Note: the PDK is modified. The flow below ran on IHP SG13G2 with a modified .lib file, in which the cells' delays, pin capacitances and power were randomly rescaled. The results are therefore not those of the original IHP SG13G2. The other PDK files (.lef, .gds, wire RC) are unchanged.

===== config.mk =====
export PLATFORM = ihp-sg13g2
export DESIGN_NAME = midi_tx
export DESIGN_NICKNAME = d
export VERILOG_FILES = /design/src/rtl/midi_tx.sv
export SDC_FILE = /design/constraint.sdc
export NUM_CORES = 1
export LEC_CHECK = 0
export CORE_MARGIN = 20
export CORE_UTILIZATION = 30
export DETAILED_ROUTE_END_ITERATION = 12
export DONT_BUFFER_PORTS = 1
export LIB_FILES = /design/modified/sg13g2_stdcell_typ_1p20V_25C.lib
export PLACE_DENSITY = 0.52
export SLEW_MARGIN = 40
export SYNTH_ARGS = -nofsm -noshare
export SYNTH_HDL_FRONTEND = slang
export SYNTH_SLANG_ARGS = --single-unit

===== constraint.sdc =====
create_clock -name clk -period 2.9 [get_ports clk]
set_clock_uncertainty 0.1 [all_clocks]
set_input_delay 0.58 -clock clk [delete_from_list [all_inputs] [get_ports clk]]
set_output_delay 0.58 -clock clk [all_outputs]
set_load 0.02 [all_outputs]

===== src/rtl/midi_tx.sv =====
// MIDI OUT transmitter: one note-on/note-off command per handshake, sent as 8N1 UART
// bytes with optional running-status suppression of a repeated status byte.
module midi_tx #(
  parameter int CLK_FREQ       = 50000000,
  parameter int BAUD           = 31250,
  parameter int RUNNING_STATUS = 1
) (
  input  logic       clk,
  input  logic       rst,
  input  logic       cmd_valid,
  output logic       cmd_ready,
  input  logic       cmd_note_on,
  input  logic [3:0] cmd_ch,
  input  logic [6:0] cmd_d1,
  input  logic [6:0] cmd_d2,
  output logic       tx,
  output logic       busy
);

  localparam int DIV = CLK_FREQ / BAUD;
  localparam int CW  = (DIV > 2) ? $clog2(DIV) : 1;
  localparam logic [CW-1:0] BAUD_LAST = CW'(DIV - 1);

  localparam logic [1:0] IDLE  = 2'd0;
  localparam logic [1:0] START = 2'd1;
  localparam logic [1:0] DATA  = 2'd2;
  localparam logic [1:0] STOP  = 2'd3;

  logic [1:0]    state_r, state_s;
  logic [CW-1:0] baud_r, baud_s;
  logic [2:0]    bit_r, bit_s;
  logic [1:0]    idx_r, idx_s;
  logic [7:0]    status_r;
  logic [6:0]    d1_r, d2_r;
  logic [7:0]    last_status_r;
  logic          last_valid_r;
  logic          tx_r, tx_s;
  logic          ready_r, busy_r;
  logic          accept_s, skip_s;
  logic [7:0]    new_status_s, cur_byte_s;

  // Message byte selected by index: 0 = status, 1 = key, 2 = velocity.
  function automatic logic [7:0] byte_sel(input logic [1:0] idx, input logic [7:0] s,
                                          input logic [6:0] d1, input logic [6:0] d2);
    logic [7:0] r;
    case (idx)
      2'd0:    r = s;
      2'd1:    r = {1'b0, d1};
      default: r = {1'b0, d2};
    endcase
    return r;
  endfunction

  assign accept_s     = cmd_valid && ready_r;
  assign new_status_s = {1'b1, 2'b00, cmd_note_on, cmd_ch};
  assign skip_s       = (RUNNING_STATUS != 0) && last_valid_r && (new_status_s == last_status_r);
  assign cmd_ready    = ready_r;
  assign busy         = busy_r;
  assign tx           = tx_r;

  // Next-state, counters and the next serial bit (tx is registered from tx_s).
  always_comb begin
    state_s = state_r;
    baud_s  = baud_r;
    bit_s   = bit_r;
    idx_s   = idx_r;
    case (state_r)
      IDLE: begin
        if (accept_s) begin
          state_s = START;
          baud_s  = '0;
          bit_s   = 3'd0;
          idx_s   = skip_s ? 2'd1 : 2'd0;
        end else begin
          state_s = IDLE;
        end
      end
      START: begin
        if (baud_r == BAUD_LAST) begin
          baud_s  = '0;
          bit_s   = 3'd0;
          state_s = DATA;
        end else begin
          baud_s = baud_r + {{(CW-1){1'b0}}, 1'b1};
        end
      end
      DATA: begin
        if (baud_r == BAUD_LAST) begin
          baud_s = '0;
          if (bit_r == 3'd7) begin
            state_s = STOP;
          end else begin
            bit_s = bit_r + 3'd1;
          end
        end else begin
          baud_s = baud_r + {{(CW-1){1'b0}}, 1'b1};
        end
      end
      STOP: begin
        if (baud_r == BAUD_LAST) begin
          baud_s = '0;
          if (idx_r == 2'd2) begin
            state_s = IDLE;
            idx_s   = 2'd0;
          end else begin
            state_s = START;
            idx_s   = idx_r + 2'd1;
          end
        end else begin
          baud_s = baud_r + {{(CW-1){1'b0}}, 1'b1};
        end
      end
      default: begin
        state_s = IDLE;
        baud_s  = '0;
        bit_s   = 3'd0;
        idx_s   = 2'd0;
      end
    endcase

    cur_byte_s = byte_sel(idx_s, status_r, d1_r, d2_r);
    case (state_s)
      START:   tx_s = 1'b0;
      DATA:    tx_s = cur_byte_s[bit_s];
      default: tx_s = 1'b1;
    endcase
  end

  // State, counters, registered outputs and command capture.
  always_ff @(posedge clk or posedge rst) begin
    if (rst) begin
      state_r       <= IDLE;
      baud_r        <= '0;
      bit_r         <= 3'd0;
      idx_r         <= 2'd0;
      tx_r          <= 1'b1;
      ready_r       <= 1'b1;
      busy_r        <= 1'b0;
      status_r      <= 8'h00;
      d1_r          <= 7'h00;
      d2_r          <= 7'h00;
      last_status_r <= 8'h00;
      last_valid_r  <= 1'b0;
    end else begin
      state_r <= state_s;
      baud_r  <= baud_s;
      bit_r   <= bit_s;
      idx_r   <= idx_s;
      tx_r    <= tx_s;
      ready_r <= (state_s == IDLE);
      busy_r  <= (state_s != IDLE);
      if (accept_s) begin
        status_r      <= new_status_s;
        d1_r          <= cmd_d1;
        d2_r          <= cmd_d2;
        last_status_r <= new_status_s;
        last_valid_r  <= 1'b1;
      end
    end
  end

endmodule


===== ihp-sg13g2_excerpts/config.mk =====
# From ihp-sg13g2/config.mk (excerpt)
# A value set with ?= is a default, which the design's own settings replace.
export DONT_USE_CELLS += \
sg13g2_lgcp_1 \
sg13g2_sighold \
sg13g2_slgcp_1 \
sg13g2_dfrbp_2
export IO_PLACER_V ?= Metal2
export IO_PLACER_H ?= Metal3
export MIN_ROUTING_LAYER    ?= Metal2
export MAX_ROUTING_LAYER    ?= Metal5

===== ihp-sg13g2_excerpts/tech.lef =====
# From ihp-sg13g2/lef/sg13g2_tech.lef (excerpt)
LAYER Metal1
  TYPE ROUTING ;
  DIRECTION HORIZONTAL ;
  PITCH 0.42 ;
  WIDTH 0.16 ;
END Metal1
LAYER Metal2
  TYPE ROUTING ;
  DIRECTION VERTICAL ;
  PITCH 0.48 ;
  WIDTH 0.20 ;
END Metal2
LAYER Metal3
  TYPE ROUTING ;
  DIRECTION HORIZONTAL ;
  PITCH 0.42 ;
  WIDTH 0.20 ;
END Metal3
LAYER Metal4
  TYPE ROUTING ;
  DIRECTION VERTICAL ;
  PITCH 0.48 ;
  WIDTH 0.20 ;
END Metal4
LAYER Metal5
  TYPE ROUTING ;
  DIRECTION HORIZONTAL ;
  PITCH 0.42 ;
  WIDTH 0.20 ;
END Metal5
# From ihp-sg13g2/lef/sg13g2_stdcell.lef (excerpt)
SITE CoreSite
  CLASS CORE ;
  SIZE 0.48 BY 3.78 ;
END CoreSite

===== ihp-sg13g2_excerpts/setRC.tcl =====
# From ihp-sg13g2/setRC.tcl (excerpt)
# kohm/um and pF/um, for estimates until the routed wires are extracted.
set_layer_rc -layer Metal2 -resistance 2.53519E-03 -capacitance 1.69121E-04
set_layer_rc -layer Metal3 -resistance 1.54329E-03 -capacitance 1.82832E-04
set_layer_rc -layer Metal4 -resistance 6.31424E-04 -capacitance 1.66454E-04
set_layer_rc -layer Metal5 -resistance 6.84051E-04 -capacitance 8.57431E-05
set_wire_rc -signal -resistance 2.07259E-03 -capacitance 1.73072E-04
set_wire_rc -clock -resistance 2.48603E-03 -capacitance 1.44812E-04

===== ihp-sg13g2_excerpts/modified/cells.lib =====
/* Modified .lib (not the original IHP SG13G2 values) */
/* Excerpt of the modified library that the flow read. Cells: for some kinds of gate, the type with
   the most instances after synthesis of run 1. It also covers part of the worst setup path after
   layout of run 1. Delay tables are given for some arcs of that path, cut to the rows and columns
   near its slews and loads. Of an arc's conditions, only those that set its delay on the path are
   kept. The other tables are samples, cut to their first index points. Other cells, attributes and
   tables are omitted. */
/* /design/modified/sg13g2_stdcell_typ_1p20V_25C.lib (modified) */
library (sg13g2_stdcell_typ_1p20V_25C) {
  delay_model : table_lookup;
  capacitive_load_unit (1,pf);
  leakage_power_unit : "1pW";
  time_unit : "1ns";
  voltage_unit : "1V";
  nom_voltage : 1.2;
  power_lut_template (POWER_7x7ds1) {
    variable_1 : input_transition_time;
    variable_2 : total_output_net_capacitance;
  }
  lu_table_template (TIMING_DELAY_7x7ds1) {
    variable_1 : input_net_transition;
    variable_2 : total_output_net_capacitance;
  }
  power_lut_template (passive_POWER_7x1ds1) {
    variable_1 : input_transition_time;
  }
  cell (sg13g2_a21oi_1) {
    area : 9.072;
    cell_leakage_power : 222.085;
    pin (Y) {
      direction : "output";
      function : "!((A1*A2)+B1)";
    }
    pin (A1) {
      direction : "input";
      capacitance : 0.00337559;
    }
    pin (A2) {
      direction : "input";
      capacitance : 0.00341543;
    }
    pin (B1) {
      direction : "input";
      capacitance : 0.00322368;
    }
  }
  cell (sg13g2_a221oi_1) {
    area : 14.5152;
    pin (Y) {
      direction : "output";
      function : "!((A1*A2)+(B1*B2)+C1)";
      timing () {
        related_pin : "A2";
        timing_sense : negative_unate;
        timing_type : combinational;
        when : "(A1 * B1 * !B2 * !C1)";
        cell_rise (TIMING_DELAY_7x7ds1) {
          index_1 ("0.0186, 0.0966, 0.174");
          index_2 ("0.001, 0.0234, 0.039");
          values ( \
            "0.067614, 0.181419, 0.25964", \
            "0.0848662, 0.199388, 0.277727", \
            "0.0965865, 0.212737, 0.2912" \
          );
        }
      }
    }
    pin (A1) {
      direction : "input";
      capacitance : 0.00332254;
    }
    pin (A2) {
      direction : "input";
      capacitance : 0.00336277;
    }
    pin (B1) {
      direction : "input";
      capacitance : 0.00327547;
    }
    pin (B2) {
      direction : "input";
      capacitance : 0.00338306;
    }
    pin (C1) {
      direction : "input";
      capacitance : 0.00319861;
    }
  }
  cell (sg13g2_and2_1) {
    area : 9.072;
    cell_leakage_power : 133.482;
    pin (X) {
      direction : "output";
      function : "(A*B)";
      timing () {
        related_pin : "A";
        timing_sense : positive_unate;
        timing_type : combinational;
        cell_rise (TIMING_DELAY_7x7ds1) {
          index_1 ("0.0186, 0.0966, 0.174");
          index_2 ("0.001, 0.0234");
          values ( \
            "0.051712, 0.105364", \
            "0.07682, 0.131231", \
            "0.0932966, 0.148352" \
          );
        }
      }
    }
    pin (A) {
      direction : "input";
      capacitance : 0.0020849;
    }
    pin (B) {
      direction : "input";
      capacitance : 0.00207962;
    }
  }
  cell (sg13g2_buf_1) {
    area : 7.2576;
    cell_leakage_power : 174.301;
    pin (X) {
      direction : "output";
      function : "A";
      timing () {
        related_pin : "A";
        timing_sense : positive_unate;
        timing_type : combinational;
        cell_rise (TIMING_DELAY_7x7ds1) {
          index_1 ("0.0186, 0.0966");
          index_2 ("0.039, 0.0648, 0.108");
          values ( \
            "0.138235, 0.200813, 0.305343", \
            "0.167801, 0.23028, 0.334971" \
          );
        }
      }
    }
    pin (A) {
      direction : "input";
      capacitance : 0.00276134;
    }
  }
  cell (sg13g2_dfrbpq_1) {
    area : 48.9888;
    cell_leakage_power : 699.407;
    pin (Q) {
      direction : "output";
      function : "IQ";
      timing () {
        related_pin : "CLK";
        timing_sense : non_unate;
        timing_type : rising_edge;
        cell_rise (TIMING_DELAY_7x7ds1) {
          index_1 ("0.0186, 0.0966");
          index_2 ("0.001, 0.0234, 0.039");
          values ( \
            "0.0859716, 0.121856, 0.14568", \
            "0.106636, 0.142836, 0.166724" \
          );
        }
      }
    }
    pin (CLK) {
      direction : "input";
      capacitance : 0.00243732;
      internal_power () {
        rise_power (passive_POWER_7x1ds1) {
          index_1 ("0.0186, 0.0966");
          values ( \
            "0.0127038, 0.0122596" \
          );
        }
      }
    }
    pin (D) {
      direction : "input";
      capacitance : 0.00124927;
    }
    pin (RESET_B) {
      direction : "input";
      capacitance : 0.00447626;
    }
    ff (IQ,IQN) {
      clear : "RESET_B'";
      clocked_on : "CLK";
      next_state : "D";
    }
  }
  cell (sg13g2_inv_1) {
    area : 5.4432;
    cell_leakage_power : 81.2741;
    pin (Y) {
      direction : "output";
      function : "!(A)";
      timing () {
        related_pin : "A";
        timing_sense : negative_unate;
        timing_type : combinational;
        cell_rise (TIMING_DELAY_7x7ds1) {
          index_1 ("0.0186, 0.0966, 0.174");
          index_2 ("0.001, 0.0234");
          values ( \
            "0.0135727, 0.056032", \
            "0.02629, 0.0840701", \
            "0.0326431, 0.10628" \
          );
        }
      }
    }
    pin (A) {
      direction : "input";
      capacitance : 0.00312552;
    }
  }
  cell (sg13g2_mux2_1) {
    area : 18.144;
    cell_leakage_power : 238.949;
    pin (X) {
      direction : "output";
      function : "(!S*A0)+(S*A1)";
      internal_power () {
        related_pin : "S";
        rise_power (POWER_7x7ds1) {
          index_1 ("0.0186, 0.0966");
          index_2 ("0.001, 0.0234");
          values ( \
            "0.00753372, 0.00784962", \
            "0.00745791, 0.00775779" \
          );
        }
      }
    }
    pin (A0) {
      direction : "input";
      capacitance : 0.00233566;
    }
    pin (A1) {
      direction : "input";
      capacitance : 0.00242307;
    }
    pin (S) {
      direction : "input";
      capacitance : 0.00424226;
    }
  }
  cell (sg13g2_mux4_1) {
    area : 38.1024;
    pin (X) {
      direction : "output";
      function : "(A0*(!S0*!S1))+(A1*(S0*!S1))+(A2*(!S0*S1))+(A3*(S0*S1))";
      timing () {
        related_pin : "A2";
        timing_sense : positive_unate;
        timing_type : combinational;
        cell_fall (TIMING_DELAY_7x7ds1) {
          index_1 ("0.0186, 0.0966");
          index_2 ("0.001, 0.0234");
          values ( \
            "0.13251, 0.195728", \
            "0.157427, 0.220653" \
          );
        }
      }
    }
    pin (A0) {
      direction : "input";
      capacitance : 0.00233722;
    }
    pin (A1) {
      direction : "input";
      capacitance : 0.00231818;
    }
    pin (A2) {
      direction : "input";
      capacitance : 0.00233608;
    }
    pin (A3) {
      direction : "input";
      capacitance : 0.00238796;
    }
    pin (S0) {
      direction : "input";
      capacitance : 0.00692898;
    }
    pin (S1) {
      direction : "input";
      capacitance : 0.00421516;
    }
  }
  cell (sg13g2_nand2_1) {
    area : 7.2576;
    cell_leakage_power : 145.43;
    pin (Y) {
      direction : "output";
      function : "!(A*B)";
    }
    pin (A) {
      direction : "input";
      capacitance : 0.0034054;
    }
    pin (B) {
      direction : "input";
      capacitance : 0.00351418;
    }
  }
  cell (sg13g2_nand2b_1) {
    area : 9.072;
    pin (Y) {
      direction : "output";
      function : "!(!A_N*B)";
      timing () {
        related_pin : "B";
        timing_sense : negative_unate;
        timing_type : combinational;
        cell_fall (TIMING_DELAY_7x7ds1) {
          index_1 ("0.0186, 0.0966");
          index_2 ("0.001, 0.0234, 0.039");
          values ( \
            "0.0291487, 0.10203, 0.151276", \
            "0.0471002, 0.129334, 0.179292" \
          );
        }
      }
    }
    pin (A_N) {
      direction : "input";
      capacitance : 0.00264577;
    }
    pin (B) {
      direction : "input";
      capacitance : 0.00356994;
    }
  }
  cell (sg13g2_nand3_1) {
    area : 9.072;
    pin (Y) {
      direction : "output";
      function : "!(A*B*C)";
      timing () {
        related_pin : "A";
        timing_sense : negative_unate;
        timing_type : combinational;
        cell_rise (TIMING_DELAY_7x7ds1) {
          index_1 ("0.0186, 0.0966, 0.174");
          index_2 ("0.001, 0.0234");
          values ( \
            "0.0197263, 0.0688281", \
            "0.0379565, 0.101923", \
            "0.0470027, 0.128223" \
          );
        }
      }
    }
    pin (A) {
      direction : "input";
      capacitance : 0.00339813;
    }
    pin (B) {
      direction : "input";
      capacitance : 0.0035512;
    }
    pin (C) {
      direction : "input";
      capacitance : 0.00351542;
    }
  }
  cell (sg13g2_nor2_1) {
    area : 7.2576;
    cell_leakage_power : 121.068;
    pin (Y) {
      direction : "output";
      function : "!(A+B)";
    }
    pin (A) {
      direction : "input";
      capacitance : 0.00252376;
    }
    pin (B) {
      direction : "input";
      capacitance : 0.00242282;
    }
  }
  cell (sg13g2_nor4_1) {
    area : 10.8864;
    pin (Y) {
      direction : "output";
      function : "!(A+B+C+D)";
      timing () {
        related_pin : "B";
        timing_sense : negative_unate;
        timing_type : combinational;
        cell_rise (TIMING_DELAY_7x7ds1) {
          index_1 ("0.0966, 0.174, 0.3294");
          index_2 ("0.001, 0.0234");
          values ( \
            "0.0843417, 0.250546", \
            "0.0947329, 0.263569", \
            "0.10939, 0.288428" \
          );
        }
      }
    }
    pin (A) {
      direction : "input";
      capacitance : 0.002479;
    }
    pin (B) {
      direction : "input";
      capacitance : 0.00249249;
    }
    pin (C) {
      direction : "input";
      capacitance : 0.00246703;
    }
    pin (D) {
      direction : "input";
      capacitance : 0.00235105;
    }
  }
  cell (sg13g2_o21ai_1) {
    area : 9.072;
    cell_leakage_power : 259.612;
    pin (Y) {
      direction : "output";
      function : "!((A1+A2)*B1)";
      timing () {
        related_pin : "A1";
        timing_sense : negative_unate;
        timing_type : combinational;
        cell_rise (TIMING_DELAY_7x7ds1) {
          index_1 ("0.0186, 0.0966");
          index_2 ("0.001, 0.0234");
          values ( \
            "0.0454522, 0.152066", \
            "0.0648368, 0.174102" \
          );
        }
      }
      internal_power () {
        related_pin : "B1";
        rise_power (POWER_7x7ds1) {
          index_1 ("0.0186, 0.0966, 0.174");
          index_2 ("0.001, 0.0234");
          values ( \
            "0.00134639, 0.00175468", \
            "0.00122446, 0.00156704", \
            "0.00134234, 0.00145203" \
          );
        }
      }
    }
    pin (A1) {
      direction : "input";
      capacitance : 0.00269724;
    }
    pin (A2) {
      direction : "input";
      capacitance : 0.00267248;
    }
    pin (B1) {
      direction : "input";
      capacitance : 0.0025677;
    }
  }
  cell (sg13g2_or3_1) {
    area : 12.7008;
    cell_leakage_power : 138.992;
    pin (X) {
      direction : "output";
      function : "(A+B+C)";
      timing () {
        related_pin : "A";
        timing_sense : positive_unate;
        timing_type : combinational;
        cell_rise (TIMING_DELAY_7x7ds1) {
          index_1 ("0.0186, 0.0966, 0.174");
          index_2 ("0.001, 0.0234, 0.039");
          values ( \
            "0.0342149, 0.0700644, 0.0932307", \
            "0.0558843, 0.0919428, 0.115088", \
            "0.0706167, 0.107254, 0.130379" \
          );
        }
      }
    }
    pin (A) {
      direction : "input";
      capacitance : 0.00259423;
    }
    pin (B) {
      direction : "input";
      capacitance : 0.00252763;
    }
    pin (C) {
      direction : "input";
      capacitance : 0.00240308;
    }
  }
  cell (sg13g2_xor2_1) {
    area : 14.5152;
    cell_leakage_power : 314.189;
    pin (X) {
      direction : "output";
      function : "(A^B)";
      timing () {
        related_pin : "A";
        timing_sense : non_unate;
        timing_type : combinational;
        cell_rise (TIMING_DELAY_7x7ds1) {
          index_1 ("0.0186, 0.0966");
          index_2 ("0.001, 0.0234, 0.039");
          values ( \
            "0.0334739, 0.10868, 0.160189", \
            "0.0497836, 0.127547, 0.179223" \
          );
        }
      }
    }
    pin (A) {
      direction : "input";
      capacitance : 0.00476857;
    }
    pin (B) {
      direction : "input";
      capacitance : 0.00426256;
    }
  }
}

Results with the modified .lib:
---- The excerpt's cells in the synthesized netlist of run 1 ----
cells by type
  library cell      count  area (um^2)
  dfrbpq_1          41     2008.5
  o21ai_1           32     290.3
  nand2_1           23     166.9
  mux2_1            21     381.0
  nor2_1            17     123.4
  inv_1             12     65.3
  nand3_1           11     99.8
  xor2_1            7      101.6
  a21oi_1           7      63.5
  and2_1            6      54.4
  buf_1             6      43.5
  mux4_1            3      114.3
  a221oi_1          2      29.0
  or3_1             2      25.4
  nor4_1            2      21.8
  nand2b_1          2      18.1
  other types (16)  34     419.0
  all cells         228    4026.0

---- Slew, load and delay along the final worst setup path of run 1 ----
Loads are pin plus wire capacitance. Wire resistance can move a delay away from a plain table lookup.
start of the path
  kind .................................... input to register
  input arrival ........................... 0.5800 ns
arcs
  library cell  pins   transitions  input wire delay (ns)  input slew (ns)  load (pF)  arc delay (ns)
  nand2b_1      B->Y   rise->fall   0.0001                 0.0002           0.0283     0.1107
  nor4_1        B->Y   fall->rise   0.0007                 0.1306           0.0044     0.1139
  nand3_1       C->Y   rise->fall   0.0000                 0.0852           0.0052     0.0811
  nand3_1       A->Y   fall->rise   0.0000                 0.0550           0.0082     0.0462
  buf_1         A->X   rise->rise   0.0001                 0.0446           0.0428     0.1568
  mux2_1        S->X   rise->fall   0.0008                 0.1561           0.0060     0.1584
  mux4_1        A2->X  fall->fall   0.0001                 0.0330           0.0062     0.1519
  a221oi_1      A2->Y  fall->rise   0.0001                 0.0365           0.0051     0.0922
  nand3_1       A->Y   rise->fall   0.0000                 0.0743           0.0020     0.0529
end of the path
  arrival time ............................ 1.5461 ns
  required time ........................... 2.9392 ns
  path slack .............................. 1.3930 ns

Results with the modified .lib:
==> results.txt, run 1 <==
Total GRT Usage: 3.99%
Type of the most critical hold path: reg -> reg
Post-synthesis sequential area ratio: 49.9%
# IOs: 25
Post-Route Utilization: 33.1%
Worst hold slack: 0.0681 ns
Routability-driven placement congestion ratio: 0.501
Pins over their fanout limit: 0
Period utilization: 52.0%
Pleak: 894 nW
DIE AREA: 0.0243 sq mm
CTS tree: done
First-pass GRT wire length: 10700 um
Initial antenna violation count: 0
Crit Path Category: in -> reg
Die height: 156 um
Final WL: 6850 um
Deepest clock path buffer count: 2
Critical-path cell list: nand2b_1, nor4_1, nand3_1, nand3_1, buf_1, mux2_1, mux4_1, a221oi_1, nand3_1
Worst-Skew Late Latency: 0.20 ns
Starting Density: 31.7%
Placed Cells: 231
Area of placed instances: 0.00401 sq mm
Largest net degree at the start of global routing: 9
Setup violators final: 0
Cell Area, Synth: 0.00403 sq mm
WL/cell: 27.7 um
Synthesized net count: 250
Via-per-instance ratio: 6.59
Placeable Area: 0.0127 sq mm
Drt drc: 0
Post-route ant nets: 0
Fin Setup TNS: 0 ns
Design Power: 1.66 mW
CP startpoint kind: primary input
CP peak stage delay: 0.16 ns
CTS Hold Bufs: 0
Die Wd: 156 um
Num CTS Buffers: 9
Status: finished, final reports clean
Grt ovf: 0
Share of layout cells above drive strength 1: 4.86%
Mapped Avg Cell Area: 17.7 sq um
Max-slew headroom: 89.0%
Pwr Density: 395 mW/mm^2
Worst-path fanout max: 8
CP arrival: 1.55 ns
Multi-input logic area: 0.00182 sq mm
Seq cells post-synth: 41
Unrepaired setup endpoints after global routing: no
Setup bufs post-CTS: 0
Worst slew pin tran: 0.277 ns
Max Cap Viol: 0
Routed wl Metal4: 95 um
# diodes: 0
Crit-path slowest cell: buf_1
Htree depth: 3
Most frequent cells in the layout: 41 x dfrbpq_1, 32 x o21ai_1, 23 x nand2_1, 22 x buf_1, 21 x mux2_1
Vias: 1627
Vias in the first global route: 1680
Dpl ws: 1.19 ns
Starting DRT DRC Count: 84
Well Taps: 0
Final critical-path required period: 1.51 ns
Register Area: 0.00201 sq mm
Clk slew on worst S/H paths: 0.04 ns
Achievable Freq: 664 MHz
Post_cts resized: 0
Crit path top cell by count: nand3_1
Critical Path RT: 2.94 ns
Worst VDD drop: 2.61 mV
Non-filler cells, final: 247
Max Slew Vio Count: 0
Most common cell after layout, fill and taps aside: dfrbpq_1
Fill count: 848
Metal3 wire len: 3350 um
Unique masters post-synth: 32
Layout area overhead: 4.10%
Std-Cell Rows: 29
Routed Metal2 length: 3400 um
Fin. Hold Viols: 0
NumNets Final: 264
# clock sinks: 41
Final instance area: 0.00419 sq mm
DP Wirelength: 5270 um
Crit end category: flip-flop
Clock root buffer: buf_4
DR pass1 iterations: 4
Post-Synthesis Cells: 228
Final WS setup: 1.39 ns
Yosys warnings: 1
IO buf count: 0
## kinds of logic (layout without fill, tap and decap cells)
kind of cell	count (synthesis)	count (layout)	share of synthesized area (%)
multiplexers	24	24	12.3
buffers and inverters	25	44	4.91
AO/OA/AOI/OAI	46	46	10.9
flip-flops	41	41	49.9
AND/OR/NAND/NOR	84	84	19.1
XOR/XNOR	8	8	2.88
## Yosys cell counts
| cell type | instances | share of area (%) |
|---|---|---|
| or2_1 | 1 | 0.23 |
| nand3b_1 | 2 | 0.63 |
| nor3_2 | 1 | 0.41 |
| nor4_1 | 2 | 0.54 |
| or3_1 | 2 | 0.63 |
| xor2_1 | 7 | 2.5 |
| nand2_1 | 23 | 4.1 |
| o21ai_1 | 32 | 7.2 |
| a221oi_1 | 2 | 0.72 |
| nand4_1 | 6 | 1.6 |
| buf_2 | 1 | 0.23 |
| nor4_2 | 1 | 0.54 |
| inv_2 | 1 | 0.18 |
| and3_1 | 2 | 0.63 |
| xnor2_1 | 1 | 0.36 |
| a21oi_1 | 7 | 1.6 |
| buf_1 | 6 | 1.1 |
| nor2_1 | 17 | 3.1 |
| nand3_1 | 11 | 2.5 |
| dfrbpq_1 | 41 | 50 |
| a22oi_1 | 3 | 0.81 |
| nor3_1 | 2 | 0.45 |
| and4_1 | 3 | 1.1 |
| nor2b_1 | 2 | 0.45 |
| mux2_1 | 21 | 9.5 |
| mux4_1 | 3 | 2.8 |
| inv_1 | 12 | 1.6 |
| and2_1 | 6 | 1.4 |
| or4_1 | 1 | 0.36 |
| a21o_1 | 2 | 0.63 |
| nand2b_1 | 2 | 0.45 |
| buf_4 | 5 | 1.8 |
## metal layers
metal | vias up | global-route usage [%] | share of wire, %
Metal4 | 0 | 0 | 1.4
Metal2 | 744 | 9.01 | 50
Metal3 | 16 | 7.15 | 49
Metal5 | - | 0 | 0
Metal1 | 867 | - | -
## critical path, delay by kind of cell
| family | cells | cell delay [ns] |
|---|---|---|
| simple gates | 5 | 0.40 |
| compound gates | 1 | 0.09 |
| buf+inv | 1 | 0.16 |
| mux | 2 | 0.31 |
## flip-flops by register name, indices dropped and copies added, names as in the netlist
signal,cells
baud_r,11
d2_r,7
last_status_r,5
state_r,2
bit_r,3
idx_r,2
last_valid_r,1
d1_r,7
cmd_ready,1
busy,1
tx,1
## final cells by class
class	count	area share (%)
multi-input combinational	162	43.4
timing repair buffer	15	2.60
sequential	41	47.9
inverter	13	1.73
clock buffer	16	4.33
## path summary, 6_finish.rpt
check / startpoint / endpoint / slack (ns) / cells past startpoint
worst max-delay path: cmd_valid / tx$_DFF_PP1_ / 1.39 / 9
worst min-delay path: baud_r[5]$_DFFE_PP0P_ / baud_r[5]$_DFFE_PP0P_ / 0.07 / 1
worst max register to register: state_r[0]$_DFF_PP0_ / tx$_DFF_PP1_ / 1.53 / 10
worst min register to register: baud_r[5]$_DFFE_PP0P_ / baud_r[5]$_DFFE_PP0P_ / 0.07 / 1
max in group asynchronous: rst / cmd_ready$_DFF_PP1_ / 1.75 / 4
min in group asynchronous: rst / d1_r[2]$_DFFE_PP0P_ / 0.40 / 1
## where the power goes
part | internal, mW | switching, mW
registers | 1.10 | 0.0729
clock network | 0.147 | 0.129
logic | 0.105 | 0.101
total | 1.35 | 0.304
No activity file was read; power rests on OpenSTA's default activity.
==> run 2, diff against run 1 <==
Clock period 2.9 ns to 1.5 ns, I/O delays scaled along.
Results with the modified .lib:
==> run 2 against run 1 <==
Against the previous run: worst setup slack worse by 1.3 ns; combinational power rose by 93%; non-clock buffer count grew 3; final cell count rose by 1.2%; sequential cell count unchanged; clock-buffer cell count unchanged; power rose by 94%; register-to-register slack worse by 1.4 ns; worst hold slack got worse by 0.016 ns; cell area rose by 0.61%; critical path type is now reg -> reg; highest routed layer unchanged.
==> results.txt, run 2 (synthesized netlist as in run 1, its figures left out) <==
IO buf count: 0 (unchanged)
Routability-driven placement congestion ratio: 0.500 (about the same)
Drt drc: 0 (unchanged)
Setup bufs post-CTS: 0 (unchanged)
Critical Path RT: 1.54 ns (-1.40 ns)
Buf/Inv on CP: 0 (-1)
Achievable Freq: 733 MHz
DIE AREA: 0.0243 sq mm (unchanged)
Switching share of power: 18.5% (+0.19 points)
CTS Hold Bufs: 0 (unchanged)
Worst slew pin tran: 0.288 ns (+0.0112 ns)
CTS tree: done
Via-per-instance ratio: 6.53 (-0.90%)
Deepest clock path buffer count: 2 (unchanged)
DR pass1 iterations: 4 (unchanged)
Type of the most critical hold path: in -> reg
P_sw: 594 uW (+96%)
Number of flip-flops in the largest register: 11 (unchanged)
Fin. Hold Viols: 0 (unchanged)
DP Wirelength: 5300 um (+0.62%)
Starting DRT DRC Count: 64 (-24%)
Post-route ant nets: 0 (unchanged)
Register Area: 0.00201 sq mm (unchanged)
Pins over their fanout limit: 0 (unchanged)
Seq pwr share: 70.8% (about the same)
Initial antenna violation count: 0 (unchanged)
Worst-Skew Late Latency: 0.20 ns (about the same)
Worst-path fanout max: 8 (unchanged)
Max Slew Vio Count: 0 (unchanged)
Status: finished, final reports clean
Layout area overhead: 4.73%
CP startpoint kind: flip-flop
Worst VDD drop: 8.27 mV (+220%)
Crit-path slowest cell: nand3_1
Combinational fraction of design power: 12.4% (about the same)
Clk slew on worst S/H paths: 0.04 ns (about the same)
Die Wd: 156 um (unchanged)
Vias: 1632 (+0.31%)
NumNets Final: 267 (+1.1%)
Top reg by flops: baud_r
CP arrival: 1.40 ns (-0.15 ns)
Placeable Area: 0.0127 sq mm (unchanged)
CP peak stage delay: 0.24 ns (+0.08 ns)
Pleak: 896 nW (+0.23%)
Most common cell after layout, fill and taps aside: dfrbpq_1
Final WL: 6880 um (+0.51%)
Max Cap Viol: 0 (unchanged)
Most frequent cells in the layout: 41 x dfrbpq_1, 32 x o21ai_1, 23 x nand2_1, 23 x buf_1, 21 x mux2_1
Worst hold slack: 0.0520 ns (-0.0161 ns)
Share of layout cells above drive strength 1: 5.60% (+0.74 points)
Total GRT Usage: 3.98% (-0.0083 points)
Post_cts resized: 0 (unchanged)
CP delay by family, top: simple AND/OR/NAND/NOR gates
Clock root buffer: buf_4
Fin Setup TNS: 0 ns (unchanged)
Unrepaired setup endpoints after global routing: no
WL/cell: 27.5 um (-0.70%)
Crit Path Category: reg -> reg
Design Power: 3.21 mW (+94%)
Crit end category: flip-flop
Vias in the first global route: 1629 (-3.0%)
Max-slew headroom: 88.5% (-0.45 points)
Grt ovf: 0 (unchanged)
Internal power: 2.62 mW (+93%)
Starting Density: 31.7% (unchanged)
Critical-path cell list: and4_1, and4_1, a21o_1, nand3_1, mux2_1, mux4_1, a221oi_1, nand3_1
Largest net degree at the start of global routing: 9 (unchanged)
Pwr Density: 762 mW/mm^2 (+93%)
Htree depth: 3 (unchanged)
Die height: 156 um (unchanged)
Final critical-path required period: 1.36 ns
Well Taps: 0 (unchanged)
# clock sinks: 41 (unchanged)
Clock power frac: 16.8% (about the same)
Multi-input logic area: 0.00182 sq mm (unchanged)
Setup violators final: 0 (unchanged)
Fill count: 839 (-1.1%)
# IOs: 25 (unchanged)
Period utilization: 90.9%
Std-Cell Rows: 29 (unchanged)
# diodes: 0 (unchanged)
Largest regs: baud_r (11), d1_r (7), d2_r (7)
Num CTS Buffers: 9 (unchanged)
First-pass GRT wire length: 10400 um (-2.7%)
## run 2: changes by cell type in the layout (fill, tap and decap cells not counted)
| cell | previous run | this run |
|---|---|---|
| buf_2 | 0 | 2 |
| buf_1 | 22 | 23 |
## run 2: per-layer routing
metal / wire (um) / GRT usage, %
Metal5: 0 / 0
Metal4: 81 / 0
Metal3: 3380 / 6.96
Metal2: 3420 / 9.22
## run 2: final timing paths
path,slack (ns),from,end,cells after the start
setup / recovery,0.14,baud_r[4]$_DFFE_PP0P_,tx$_DFF_PP1_,8
hold / removal,0.05,cmd_d1[4],d1_r[4]$_DFFE_PP0P_,2
setup reg to reg,0.14,baud_r[4]$_DFFE_PP0P_,tx$_DFF_PP1_,8
hold reg to reg,0.07,d1_r[4]$_DFFE_PP0P_,d1_r[4]$_DFFE_PP0P_,2
max in group asynchronous,0.79,rst,state_r[1]$_DFF_PP0_,3
min in group asynchronous,0.14,rst,d2_r[2]$_DFFE_PP0P_,1
## run 2: metrics by stage
stage / cell area [sq um] / util (%) / cells / setup slack (ns)
floorplan: 4030 / - / 228 / 0.274
global placement: 4040 / 31.8 / 234 / 0.165
detailed placement: 4040 / 31.8 / 234 / 0.108
CTS: 4220 / 33.3 / 250 / 0.138
global route: 4220 / 33.3 / 250 / 0.0552
finish: 4220 / 33.3 / 250 / 0.136
## run 2: final cells by class
class	instances	share of cell area [%]
flip-flops and latches	41	47.6
multi-input cells	162	43.2
clock buffers	16	4.30
repair buffers	18	3.18
inverters	13	1.72
## run 2: power by group through the flow
stage	sequential [mW]	clock, mW	combinational, mW
after global routing	2.30	0.599	0.443
after CTS	2.28	0.555	0.403
after global placement	2.30	0	0.392
after detailed placement	2.30	0	0.396
after floorplan	2.24	0	0.346
final	2.28	0.539	0.398
